<file path="src/rtl/recep_cmd_tx.sv">
// Command transmitter for the keyboard-command receiver.
// Turns one parallel command into the receiver's scan-code byte sequence. Each byte is driven
// on Dato and then strobed with flag. Every sequence leads with 8'h43 so the receiver always
// starts from its idle state.
module recep_cmd_tx #(
    parameter int unsigned SETUP_CYC = 4,
    parameter int unsigned HIGH_CYC  = 4,
    parameter int unsigned GAP_CYC   = 8
) (
    input  logic       CLK,
    input  logic       RST_N,
    input  logic       cmd_valid,
    input  logic [2:0] cmd_type,
    input  logic [7:0] temp_tens,
    input  logic [7:0] temp_units,
    output logic       cmd_ready,
    output logic [7:0] Dato,
    output logic       flag,
    output logic       done,
    output logic       err
);

    localparam int unsigned MAX_AB  = (SETUP_CYC > HIGH_CYC) ? SETUP_CYC : HIGH_CYC;
    localparam int unsigned MAX_CYC = (MAX_AB > GAP_CYC) ? MAX_AB : GAP_CYC;
    localparam int unsigned CNT_W   = $clog2(MAX_CYC + 1);

    localparam logic [CNT_W-1:0] SETUP_LAST = CNT_W'(SETUP_CYC - 1);
    localparam logic [CNT_W-1:0] HIGH_LAST  = CNT_W'(HIGH_CYC - 1);
    localparam logic [CNT_W-1:0] GAP_LAST   = CNT_W'(GAP_CYC - 1);

    localparam logic [2:0] TYPE_TEMP    = 3'd0;
    localparam logic [2:0] TYPE_ALERT   = 3'd1;
    localparam logic [2:0] TYPE_DANGER  = 3'd2;
    localparam logic [2:0] TYPE_GAS_ON  = 3'd3;
    localparam logic [2:0] TYPE_GAS_OFF = 3'd4;
    localparam logic [2:0] TYPE_RESET   = 3'd5;

    typedef enum logic [2:0] {StIdle, StCheck, StSetup, StStrobe, StGap, StDone} state_e;

    state_e           state_q, state_d;
    logic [CNT_W-1:0] cnt_q, cnt_d;
    logic [1:0]       idx_q, idx_d;
    logic [2:0]       type_q, type_d;
    logic [7:0]       tens_q, tens_d;
    logic [7:0]       units_q, units_d;
    logic [7:0]       dato_q, dato_d;
    logic             flag_q, flag_d;
    logic             illegal;
    logic [1:0]       last_idx;

    // Codes the receiver treats as commands; a digit equal to one would derail its FSM.
    function automatic logic is_reserved(input logic [7:0] b);
        case (b)
            8'h2D, 8'h5A, 8'h43, 8'h4D, 8'h1C, 8'h34, 8'h33, 8'h35, 8'h31: return 1'b1;
            default: return 1'b0;
        endcase
    endfunction

    function automatic logic [7:0] seq_byte(input logic [2:0] t, input logic [1:0] idx,
                                            input logic [7:0] tens, input logic [7:0] units);
        logic [7:0] b;
        b = 8'h00;
        case (idx)
            2'd0: b = 8'h43;
            2'd1: begin
                case (t)
                    TYPE_TEMP:                 b = 8'h5A;
                    TYPE_ALERT, TYPE_DANGER:   b = 8'h33;
                    TYPE_GAS_ON, TYPE_GAS_OFF: b = 8'h34;
                    TYPE_RESET:                b = 8'h2D;
                    default:                   b = 8'h00;
                endcase
            end
            2'd2: begin
                case (t)
                    TYPE_TEMP:    b = tens;
                    TYPE_ALERT:   b = 8'h1C;
                    TYPE_DANGER:  b = 8'h4D;
                    TYPE_GAS_ON:  b = 8'h35;
                    TYPE_GAS_OFF: b = 8'h31;
                    default:      b = 8'h00;  // RESET pad byte
                endcase
            end
            default: b = units;
        endcase
        return b;
    endfunction

    // Legality of the latched command and its sequence length.
    always_comb begin
        illegal  = (type_q > TYPE_RESET) ||
                   ((type_q == TYPE_TEMP) && (is_reserved(tens_q) || is_reserved(units_q)));
        last_idx = (type_q == TYPE_TEMP) ? 2'd3 : 2'd2;
    end

    // Next-state logic: sequencer FSM, phase counter, byte index and output registers.
    always_comb begin
        state_d = state_q;
        cnt_d   = cnt_q;
        idx_d   = idx_q;
        type_d  = type_q;
        tens_d  = tens_q;
        units_d = units_q;
        dato_d  = dato_q;
        flag_d  = flag_q;
        unique case (state_q)
            StIdle: begin
                if (cmd_valid) begin
                    type_d  = cmd_type;
                    tens_d  = temp_tens;
                    units_d = temp_units;
                    state_d = StCheck;
                end
            end
            StCheck: begin
                if (illegal) begin
                    state_d = StIdle;
                end else begin
                    idx_d   = 2'd0;
                    cnt_d   = '0;
                    dato_d  = seq_byte(type_q, 2'd0, tens_q, units_q);
                    state_d = StSetup;
                end
            end
            StSetup: begin
                if (cnt_q == SETUP_LAST) begin
                    cnt_d   = '0;
                    flag_d  = 1'b1;
                    state_d = StStrobe;
                end else begin
                    cnt_d = cnt_q + CNT_W'(1);
                end
            end
            StStrobe: begin
                if (cnt_q == HIGH_LAST) begin
                    cnt_d   = '0;
                    flag_d  = 1'b0;
                    state_d = StGap;
                end else begin
                    cnt_d = cnt_q + CNT_W'(1);
                end
            end
            StGap: begin
                if (cnt_q == GAP_LAST) begin
                    cnt_d = '0;
                    if (idx_q == last_idx) begin
                        dato_d  = 8'h00;
                        state_d = StDone;
                    end else begin
                        idx_d   = idx_q + 2'd1;
                        dato_d  = seq_byte(type_q, idx_q + 2'd1, tens_q, units_q);
                        state_d = StSetup;
                    end
                end else begin
                    cnt_d = cnt_q + CNT_W'(1);
                end
            end
            StDone: begin
                state_d = StIdle;
            end
            default: begin
                dato_d  = 8'h00;
                flag_d  = 1'b0;
                state_d = StIdle;
            end
        endcase
    end

    // State and output registers; reset abandons any sequence and drops flag at once.
    always_ff @(posedge CLK or negedge RST_N) begin
        if (!RST_N) begin
            state_q <= StIdle;
            cnt_q   <= '0;
            idx_q   <= 2'd0;
            type_q  <= 3'd0;
            tens_q  <= 8'h00;
            units_q <= 8'h00;
            dato_q  <= 8'h00;
            flag_q  <= 1'b0;
        end else begin
            state_q <= state_d;
            cnt_q   <= cnt_d;
            idx_q   <= idx_d;
            type_q  <= type_d;
            tens_q  <= tens_d;
            units_q <= units_d;
            dato_q  <= dato_d;
            flag_q  <= flag_d;
        end
    end

    // Status outputs decoded from the current state.
    always_comb begin
        cmd_ready = (state_q == StIdle);
        done      = (state_q == StDone);
        err       = (state_q == StCheck) && illegal;
        Dato      = dato_q;
        flag      = flag_q;
    end

endmodule

</file>
<file path="config.mk">
export PLATFORM = asap7
export DESIGN_NAME = recep_cmd_tx
export DESIGN_NICKNAME = d
export VERILOG_FILES = /design/src/rtl/recep_cmd_tx.sv
export SDC_FILE = /design/constraint.sdc
export NUM_CORES = 1
export LEC_CHECK = 0
export BUFFER_PORTS_ARGS = -buffer_cell BUFx2_ASAP7_75t_R
export CAP_MARGIN = 20
export CORE_UTILIZATION = 54
export CORNER = TC
export DETAILED_ROUTE_END_ITERATION = 16
export HOLD_SLACK_MARGIN = 3.0
export PLACE_DENSITY = 0.87
export SLEW_MARGIN = 20
export SYNTH_ARGS = -nofsm -noshare
export SYNTH_HDL_FRONTEND = slang
export SYNTH_SLANG_ARGS = --single-unit
</file>
<file path="constraint.sdc">
# times in ps, capacitances in fF
create_clock -name CLK -period 250 [get_ports CLK]
set_input_delay 12.5 -clock CLK [delete_from_list [all_inputs] [get_ports CLK]]
set_output_delay 12.5 -clock CLK [all_outputs]
set_load 2 [all_outputs]
</file>
# [Word level (Yosys, flattened, before mapping)]
# Index checks and enable logic that the tools add are counted.
[totals] regBits=37 input_bits=22 output_inout_bits=12 word_cells=102
[classes] add_sub_neg=2 n_lt_le_gt_ge=1 eq_ne=39 n_mux=28 bitwise=2 n_reduce_logical=22
[op_table] cell="== test 8 x 6 -> 1 bit (second input constant)" count=10
[op_table] cell="== test 8 x 7 -> 1 bit (second input constant)" count=6
[op_table] cell="one-hot mux 8 bit (3 select lines)" count=2
[op_table] cell="one-hot mux 8 bit (5 select lines)" count=1
[op_table] cell="one-hot mux 7 bit (4 select lines)" count=1
[op_table] cell="2-to-1 mux 8 bit" count=3
[op_table] cell="OR reduction 9 bit" count=2
[op_table] cell="== test 8 x 5 -> 1 bit (second input constant)" count=2
[op_table] cell="2-to-1 mux 3 bit" count=5
[op_table] cell="one-hot mux 3 bit (5 select lines)" count=1
[op_table] cell="== test 3 x 2 -> 1 bit (second input constant)" count=4
[op_table] cell="== test 3 bit (second input constant)" count=4
[op_table] cell="2-to-1 mux 4 bit" count=3
[op_table] cell="inequality test 2 bit (second input constant)" count=6
[op_table] cell="one-hot mux 4 bit (3 select lines)" count=1
[op_table] cell="2-to-1 mux 2 bit" count=4
[op_table] cell="AND reduction 4 bit" count=2
[op_table] cell="OR reduction 4 bit" count=2
[op_table] cell="== test 3 x 1 -> 1 bit (second input constant)" count=2
[op_table] cell="logical NOT 3 bit" count=2
[op_table] cell="AND reduction 3 bit" count=2
[op_table] cell="OR reduction 2 bit" count=3
[op_table] cell="2-to-1 mux 1 bit" count=5
[op_table] cell="adder 4 x 1 -> 4 bit (second input constant)" count=1
[op_table] cell="other kinds (16)" count=20

# [Depth between registers and ports, before layout]
# Gate-level depths: netlist of the first run.
[depth] word_depth=8 ltp_mapped=9 mapped_depth_nobuf=7

# [Worst setup path before layout of the first run]
# Ideal clock, no wire load.
[synth_timing] kind="register to register" startpoint="register units_q[2]" endpoint="register dato_q[0] (netlist: Dato[0])" setup_time_ps=18.9 arrival_ps=267.1 t_required_ps=231.1 slack_ps=-36.0 stages_incl_launch_ff=9 n_path_buf=1 period_less_slack_ps=286.0 cell_sequence="DFFASRHQNx1 INVx1 OR3x1 AO21x1 AND5x1 NAND2x1 BUFx6f OAI21x1 OA21x2"
[synth_via] elab_chain_cells=8 word_cells_on_any_way=16 classes_between="eq/ne (10); mux (1); reduce/logical (5)"
[synth_rtl] element="start: declaration" line="45" text="logic [7:0] units_q, units_d;"
[synth_rtl] element="start signal: assignment" line="186" text="units_q <= units_d;"
[synth_rtl] element="== test 8 x 6 -> 1 bit (tied with other cells)" line="53" text="case (b)"
[synth_rtl] element="OR reduction 9 bit *" line="53"
[synth_rtl] element="2-to-1 mux 1 bit *" line="53"
[synth_rtl] element="logical OR 1 bit *" line="92" text="((type_q == TYPE_TEMP) && (is_reserved(tens_q) || is_reserved(units_q)));"
[synth_rtl] element="logical AND 1 bit *" line="92"
[synth_rtl] element="logical OR 1 bit *" line="91" text="illegal = (type_q > TYPE_RESET) ||"
[synth_rtl] element="inequality test 2 bit (no line) *"
[synth_rtl] element="AND reduction 3 bit (no line) *"
[synth_rtl] element="end signal: assignment" line="187" text="dato_q <= dato_d;"
[synth_rtl] element="end: declaration" line="46" text="logic [7:0] dato_q, dato_d;"
# Mark *: on every way between the ends. The rest lies on a longest branch, timed or not.
# A chain may end at the register's enable or synchronous reset.

# [Final worst setup path of the first run]
[layout_timing] startpoint="register units_q[0]" endpoint="output port err"
[layout_via] elab_chain_cells=7 word_cells_on_any_way=15 classes_between="eq/ne (9); mux (1); reduce/logical (5)"
[layout_rtl] element="== test 8 x 6 -> 1 bit (tied with other cells)" line="53"
[layout_rtl] element="OR reduction 9 bit *" line="53"
[layout_rtl] element="2-to-1 mux 1 bit *" line="53"
[layout_rtl] element="logical OR 1 bit *" line="92"
[layout_rtl] element="logical AND 1 bit *" line="92"
[layout_rtl] element="logical OR 1 bit *" line="91"
[layout_rtl] element="logical AND 1 bit *" line="196" text="err = (state_q == StCheck) && illegal;"
[layout_rtl] element="end: declaration" line="20" text="output logic err"
# Marked as above.

==> results of run 1 <==
-- logic make-up after synthesis --
kind of cell	after synthesis	share of synthesized area
other	1	0.001109
DFF	37	0.3555
buffers and inverters	59	0.09904
AOI/OAI and AO/OA	100	0.2716
xor gates and xnor gates	4	0.01663
and+or+nand+nor	109	0.2561
-- report_power, final --
group          leakage, nW  total (mW)  internal (mW)  switching (mW)
combinational         42.0        1.31          0.699           0.607
clock                0.904       0.112         0.0419          0.0706
sequential            6.23       0.370          0.287          0.0831
total                 49.2        1.79           1.03           0.760
-- cell type report --
class,count,area [um^2],area share
Clock buffer,6,0.5686,0.009670
Clock inverter,2,0.2041,0.003471
Inverter,40,1.925,0.03273
Multi-Input combinational cell,213,22.69,0.3858
Sequential cell,37,14.03,0.2385
Tap cell,62,1.808,0.03075
Tie cell,37,1.618,0.02752
Timing Repair Buffer,184,15.97,0.2715
-- timing repair --
item,in CTS,in global routing
gates resized for setup,22,26
hold endpoints to repair,56,10
endpoints found under the setup margin,32,39
hold buffers,48,10
gates cloned,2,2
pin swaps,18,16
setup buffers,13,9
-- state kept, by name (all words and copies together) (netlist names) --
signal and flops:
tens_q 8, type_q 3, units_q 8, cnt_q 4, idx_q 2, Dato 8
state_q 3, flag 1
-- cells in the mapped netlist (all sizes together) (5+ instances only) --
library cell,number,area share
AO21,47,0.11
INV,40,0.046
DFFASRHQN,37,0.36
NOR2,29,0.067
BUF,19,0.053
OR3,19,0.042
NAND2,16,0.035
OA21,16,0.041
AND2,13,0.029
OA211,12,0.035
AND3,11,0.027
OR4,9,0.023
AOI21,6,0.018
AND4,5,0.013
OAI21,5,0.015
-- worst reg2reg max path: stages (launching register included) --
cell and delay (ps):
DFFASRHQNx1 79, INVx1 17, OR3x1 21, BUFx3 19, AO211x2 22, AND4x2 41
NAND2x2 12, BUFx3 21, BUFx6f 19, OAI21x1 31, OA21x2 34
-- worst max-delay path by stage --
stage | from | endpoint | slack, ps | cells past startpoint
6_report | units_q[0] | err | -86 | 7
5_1_grt | units_q[3] | err | -89 | 6
4_1_cts | units_q[6] | err | -70 | 7
3_5_place_dp | units_q[3] | cnt_q[3] | -53 | 6
3_3_place_gp | units_q[3] | cnt_q[3] | -44 | 6
2_1_floorplan | units_q[2] | Dato[0] | -36 | 8
-- metal layers --
metal | share of wire | vias up | track usage
M7 | 0 | - | 0
M4 | 0.11 | 70 | 0.02702
M5 | 0.057 | 0 | 0.04217
M1 | - | 1455 | -
M6 | 0 | 0 | 0
M3 | 0.57 | 372 | 0.2888
M2 | 0.26 | 2151 | 0.2199
-- through the flow --
stage / instance area, um^2 / hold WS (ps) / setup TNS [ps] / worst slack, ps / util
2_1_floorplan: 41.07 / -8.663 / -474.6 / -35.86 / -
3_3_place_gp: 49.50 / 37.00 / -606.3 / -44.34 / 0.6976
3_5_place_dp: 49.50 / 37.28 / -676.2 / -53.30 / 0.6976
4_1_cts: 55.89 / 3.016 / -966.3 / -70.24 / 0.7875
5_1_grt: 58.80 / 5.246 / -1417 / -88.81 / 0.8286
6_report: 58.80 / 7.468 / -1256 / -85.77 / 0.8286
==> results.ini, run 1 <==
[outcome]
status = finished, violations left
violations = setup timing

[placement]
place.gp.congestion = 0.5810
hpwl_um = 658.3
placed_cells = 491
portBuffers = 33

[critical_path]
critPathTopFamily = simple AND/OR/NAND/NOR gates
cp_cell_sequence = BUFx3 -> BUFx3 -> OR4x1 -> AND5x2 -> NAND2x2 -> AND3x1 -> BUFx3
cp.arrival_ps = 323
critical_path_class = reg2out
ff2ff_path_depth = 10
cp_num_buf_inv = 3
cp_max_fo = 3
critPathMostFrequentCell = BUFx3
crit_path_end_kind = output port
worstReg2RegStart = units_q[7]
regToRegEndpoint = Dato[6]
slowest_delay_ps = 77
cp_data_required_time_ps = 238
regToRegSetupSlack_ps = -80
cp_slowest_cell = DFFASRHQNx1
start_kind = flip-flop

[cells_and_area]
final_cell_mix = BUFx2, BUFx3, AO21x1
fill_cells = 283
area_growth_pct = 49.04
final_nets = 540
drive_gt1_frac = 0.5356
mostFrequentLayoutCell = BUFx2
fin_cells = 581
n_antenna_cell = 0

[sta]
fin_crit_sh = 1.343
fin_ws_ps = -85.77
tightest_slew_ps = 168.2
fin_skew_ps = 7.961
rsz0062_at_grt = true
final.min_clock_period_ps = 335.8
setup_viol = 36
hold_violations = 0
clock.fmax_mhz = 2978
relSlewSlack = 0.4742
drv_slew = 0

[job]
maxCapViolations = 0

[routing]
drtIter0Drc = 138
m3_length_um = 692
dr_total_vias = 4048
drc = 0
wl_per_cell_um = 2.093
wl_m4_um = 132
vias_per_cell = 6.967
drt-pass1-iter-count = 4
wirelength_mm = 1.216
drtAntennaViolNets = 0
wl_m2_um = 321

[pwr]
power.density_nw_per_um2 = 30410
finalPower_mw = 1.788
p_leak_nw = 49.15
ir_worst_vdd_v = 0.007853

[hold_path]
hold_start = temp_tens[0]
whs_path_depth = 4
hp-class = in2reg
hold_end = tens_q[0]

[clock_tree]
clkLatencyLatePin_ps = 60
htree_levels = 2
cts_tree = built
cts_inserted_buffers = 5
cts.clk_slew.worst_paths_ps = 45
ctsRootBufferMaster = BUFx2
clock_sinks = 37
cts_buffer_depth = 2

[yosys]
async_reset_ff_frac = 1.000
synth_flop_cell = DFFASRHQNx1
syn_inst = 310
yosysSeqAreaShare = 0.3555
synth_cell_type_count = 39
syn_area_um2 = 39.45
ys_seq_elements = 37
yosysWarnings = 1
avgSynthCellArea_um2 = 0.1273

[global_route]
grt_max_degree = 38
grt_overflow = 0
first_global_vias = 3575
grt_usage = 0.1205
grt_pass1_wl_mm = 1.678

[floorplanning]
coreArea_um2 = 70.96
dieWidth_um = 10.55
rows = 31
die_y_um = 10.55
start_util = 0.5560
ioPinCount = 34
die_area_um2 = 111.2

No activity file was read; power rests on OpenSTA's default activity.
==> run 2: changes to the inputs <==
==> constraint.sdc (replaced) <==
# times in ps, capacitances in fF
create_clock -name CLK -period 250 [get_ports CLK]
set_input_delay 12.5 -clock CLK [delete_from_list [all_inputs] [get_ports CLK]]
set_output_delay 12.5 -clock CLK [all_outputs]
set_load 1 [all_outputs]
==> results.ini, run 2 (synthesized netlist as in run 1, its figures left out) <==
[job]
maxCapViolations = 0

[routing]
vias_per_cell = 6.740
drtAntennaViolNets = 0
dr_total_vias = 3842
m3_length_um = 659
wirelength_mm = 1.125
drc = 0
wl_per_cell_um = 1.974
wl_m2_um = 331
routed.top_layer = M5
wl_m4_um = 99
drt-pass1-iter-count = 5
drtIter0Drc = 60

[pwr]
finalPower_mw = 1.744
switchingPower_mw = 0.7341
ir_worst_vdd_v = 0.008194
clock_power_share = 0.064
p_int_mw = 1.009
power.density_nw_per_um2 = 30250
p_sw_frac = 0.4210
comb_power_share = 0.725
p_leak_nw = 47.75
p_seq_frac = 0.211

[sta]
drv_slew = 0
fin_skew_ps = 7.274
clock.fmax_mhz = 3007
relSlewSlack = 0.4901
setup_viol = 29
hold_violations = 0
fin_setup_tns_ps = -1133
fin_ws_ps = -82.57
tightest_slew_ps = 163.2
rsz0062_at_grt = true
final.min_clock_period_ps = 332.6
fin_crit_sh = 1.330

[clock_tree]
cts_inserted_buffers = 5
cts_tree = built
ctsRootBufferMaster = BUFx2
clock_sinks = 37
clkLatencyLatePin_ps = 58
htree_levels = 2
cts_buffer_depth = 2
cts.clk_slew.worst_paths_ps = 43

[floorplanning]
coreArea_um2 = 70.96
dieWidth_um = 10.55
ioPinCount = 34
start_util = 0.5560
die_area_um2 = 111.2
die_y_um = 10.55
rows = 31

[critical_path]
critPathTopFamily = simple AND/OR/NAND/NOR gates
cp_max_fo = 3
cp_num_buf_inv = 1
worstReg2RegStart = units_q[2]
cp_slowest_cell = DFFASRHQNx1
cp_cell_sequence = OR3x1 -> OR4x1 -> AND5x2 -> NAND2x2 -> AND3x1 -> BUFx3
regToRegSetupSlack_ps = -76
cp-startpoint = units_q[2]
start_kind = flip-flop
critical_path_class = reg2out
crit_path_end_kind = output port
cp.arrival_ps = 320
slowest_delay_ps = 81
cp_data_required_time_ps = 238

[cells_and_area]
area_growth_pct = 46.08
n_antenna_cell = 0
multi_input_area_um2 = 22.45
drive_gt1_frac = 0.5177
fin_cells = 570
fill_cells = 286
final_nets = 529
final_cell_mix = BUFx2, BUFx3, AO21x1
finish.instance_area_um2 = 57.63
fin_util = 0.8122
seq_area_um2 = 14.03
mostFrequentLayoutCell = BUFx2

[placement]
place.gp.congestion = 0.5861
portBuffers = 33
placed_cells = 493
hpwl_um = 669.8
place_area_um2 = 49.73

[global_route]
grt_usage = 0.1146
grt_pass1_wl_mm = 1.635
grt_max_degree = 38
grt_overflow = 0
first_global_vias = 3529

[hold_path]
hold_start = temp_tens[6]
hp-class = in2reg

[outcome]
violations = setup timing
status = finished, violations left

-- run 2: cell count changes in the layout (fill, tap and decap cells not counted), sizes merged --
cell	delta
BUF	-11
-- run 2: power groups by stage --
stage | registers, mW | clock network, mW | logic, mW
after floorplan | 0.374 | 0 | 0.756
after global placement | 0.369 | 0 | 1.06
after detailed placement | 0.372 | 0 | 1.08
after CTS | 0.361 | 0.108 | 1.18
after global routing | 0.371 | 0.115 | 1.30
final | 0.367 | 0.111 | 1.26
-- run 2: cell type report --
class                      instances  area share
multi-input combinational        213      0.3896
sequential                        37      0.2434
tap                               62     0.03137
tie                               37     0.02808
inverter                          40     0.03365
clock buffer                       6    0.009866
timing repair buffer             173      0.2606
clock inverter                     2    0.003542
-- run 2: layer usage --
| layer | up-vias | GRT usage |
|---|---|---|
| M4 | 40 | 0.02519 |
| M2 | 2086 | 0.2199 |
| M6 | 0 | 0 |
| M1 | 1433 | - |
| M3 | 283 | 0.2714 |
| M5 | 0 | 0.03305 |
| M7 | - | 0 |
-- run 2: path summary, 6_finish.rpt --
check	to	cells after the start
worst max-delay path	err	6
worst min-delay path	tens_q[6]	4
worst max register to register	Dato[5]	8
worst min register to register	flag	2
max in group asynchronous	tens_q[5]	3
min in group asynchronous	cnt_q[3]	3
-- run 2: timing repair --
action | in CTS | in global routing
hold buffers | 48 | 1
cloned | 2 | 1
endpoints found under the hold margin | 56 | 1
setup endpoints to repair | 28 | 34
pin swaps | 13 | 7
setup buffers | 14 | 3
gates resized for setup | 15 | 21
-- run 2: through the flow --
step / hold WS, ps / worst slack, ps
CTS: 3.000 / -68.34
global placement: 36.95 / -45.23
finish: 4.104 / -82.57
detailed placement: 37.23 / -54.03
floorplan: -8.663 / -35.86
global route: 3.077 / -86.46
-- run 2: tightest hold or removal path, cell delays in order --
cell and delay (ps):
BUFx2 15, BUFx2 17, BUFx2 17, AO21x1 20
==> run 3: changes to the inputs <==
- REMOVE_ABC_BUFFERS: not set -> 1
==> results.ini, run 3 (synthesized netlist as in run 1, its figures left out) <==
[outcome]
status = finished, violations left
violations = setup timing

[placement]
place.gp.congestion = 0.6083
portBuffers = 33
placed_cells = 488
pre_cts_ws_ps = -55.38
hpwl_um = 616.5

[sta]
fin_crit_sh = 1.279
fin_skew_ps = 6.081
rsz0062_at_grt = true
setup_viol = 18
relSlewSlack = 0.5578
fin_ws_ps = -69.77
drv_slew = 0
final.min_clock_period_ps = 319.8
clock.fmax_mhz = 3127
tightest_slew_ps = 141.5
hold_violations = 0

[cells_and_area]
mostFrequentLayoutCell = BUFx2
final_cell_mix = BUFx2, BUFx3, AO21x1
fin_cells = 559
area_growth_pct = 40.06
final_nets = 519
n_antenna_cell = 0
drive_gt1_frac = 0.4849
fill_cells = 341

[routing]
drtIter0Drc = 97
wl_per_cell_um = 1.612
wirelength_um = 901
vias_per_cell = 6.433
drtAntennaViolNets = 0
drc = 0
drt-pass1-iter-count = 4
dr_total_vias = 3596

[critical_path]
cp.arrival_ps = 307
crit_path_end_kind = output port
worstReg2RegStart = units_q[7]
critical_path_class = reg2out
cp_data_required_time_ps = 238
cp-startpoint = units_q[0]
start_kind = flip-flop
cp_max_fo = 2

[floorplanning]
coreArea_um2 = 70.96
die_y_um = 10.55
start_util = 0.5560
die_area_um2 = 111.2
dieWidth_um = 10.55
ioPinCount = 34
rows = 31

[job]
maxCapViolations = 0

[global_route]
grt_overflow = 0
first_global_vias = 3292
grt_max_degree = 33
grt_usage = 0.09990
grt_pass1_wl_mm = 1.435

[pwr]
p_leak_nw = 43.74
power.density_nw_per_um2 = 29370
finalPower_mw = 1.623
ir_worst_vdd_v = 0.006427

[hold_path]
hold_start = temp_tens[1]
hp-class = in2reg

[clock_tree]
ctsRootBufferMaster = BUFx2
cts_inserted_buffers = 5
clock_sinks = 37
cts_tree = built
cts_buffer_depth = 2
htree_levels = 2
cts.clk_slew.worst_paths_ps = 36
clkLatencyLatePin_ps = 55

==> run 3: cell type report <==
| class | count | area, um^2 | area share |
|---|---|---|---|
| Clock buffer | 6 | 0.5686 | 0.01029 |
| Sequential cell | 37 | 14.03 | 0.2538 |
| Timing Repair Buffer | 163 | 13.46 | 0.2435 |
| Inverter | 40 | 1.866 | 0.03377 |
| Multi-Input combinational cell | 213 | 21.84 | 0.3952 |
| Tie cell | 37 | 1.618 | 0.02929 |
| Tap cell | 62 | 1.808 | 0.03272 |
| Clock inverter | 1 | 0.07290 | 0.001319 |
==> run 3: path summary, 6_finish.rpt <==
check | cells after the start | end | slack, ps
setup / recovery | 7 | err | -70
hold / removal | 4 | tens_q[1] | 5
setup reg to reg | 9 | Dato[5] | -67
hold reg to reg | 2 | flag | 69
max in group asynchronous | 5 | units_q[7] | 174
min in group asynchronous | 5 | type_q[2] | 12
==> run 3: what timing repair did <==
| item | in CTS | in global routing |
|---|---|---|
| pin swaps | 11 | 6 |
| resized for setup | 6 | 3 |
| hold endpoints to repair | 56 | 4 |
| endpoints found under the setup margin | 18 | 20 |
| hold buffers | 43 | 4 |
| setup buffers | 15 | 2 |
==> run 3: worst max-delay path, stage by stage (launching register included) <==
cell         delay, ps
DFFASRHQNx1         71
INVx2               12
OR3x1               34
OR4x1               43
AND5x2              33
NAND2x2             15
AND3x1              26
BUFx3               18
==> run 3: routing by layer <==
layer,global-route usage,wire length (um),up-vias
M5,0.03229,27,0
M3,0.2133,466,257
M7,0,0,-
M2,0.2096,309,1895
M6,0,0,0
M4,0.02921,97,32
M1,-,-,1412
==> run 3: through the flow <==
stage          TNS (ps)    util  instance area [um^2]  hold WS [ps]
4_1_cts          -832.9  0.7709                 54.70         5.133
3_3_place_gp     -612.7  0.6937                 49.22         37.00
6_report         -950.8  0.7787                 55.26         5.139
3_5_place_dp     -694.1  0.6937                 49.22         37.28
2_1_floorplan     -1708       -                 38.94        -8.663
5_1_grt           -1054  0.7787                 55.26         3.090
==> run 3: power breakdown <==
group	internal [mW]	leakage [nW]	switching, mW
Combinational	0.635	36.8	0.529
Clock	0.0388	0.725	0.0587
Sequential	0.287	6.23	0.0750
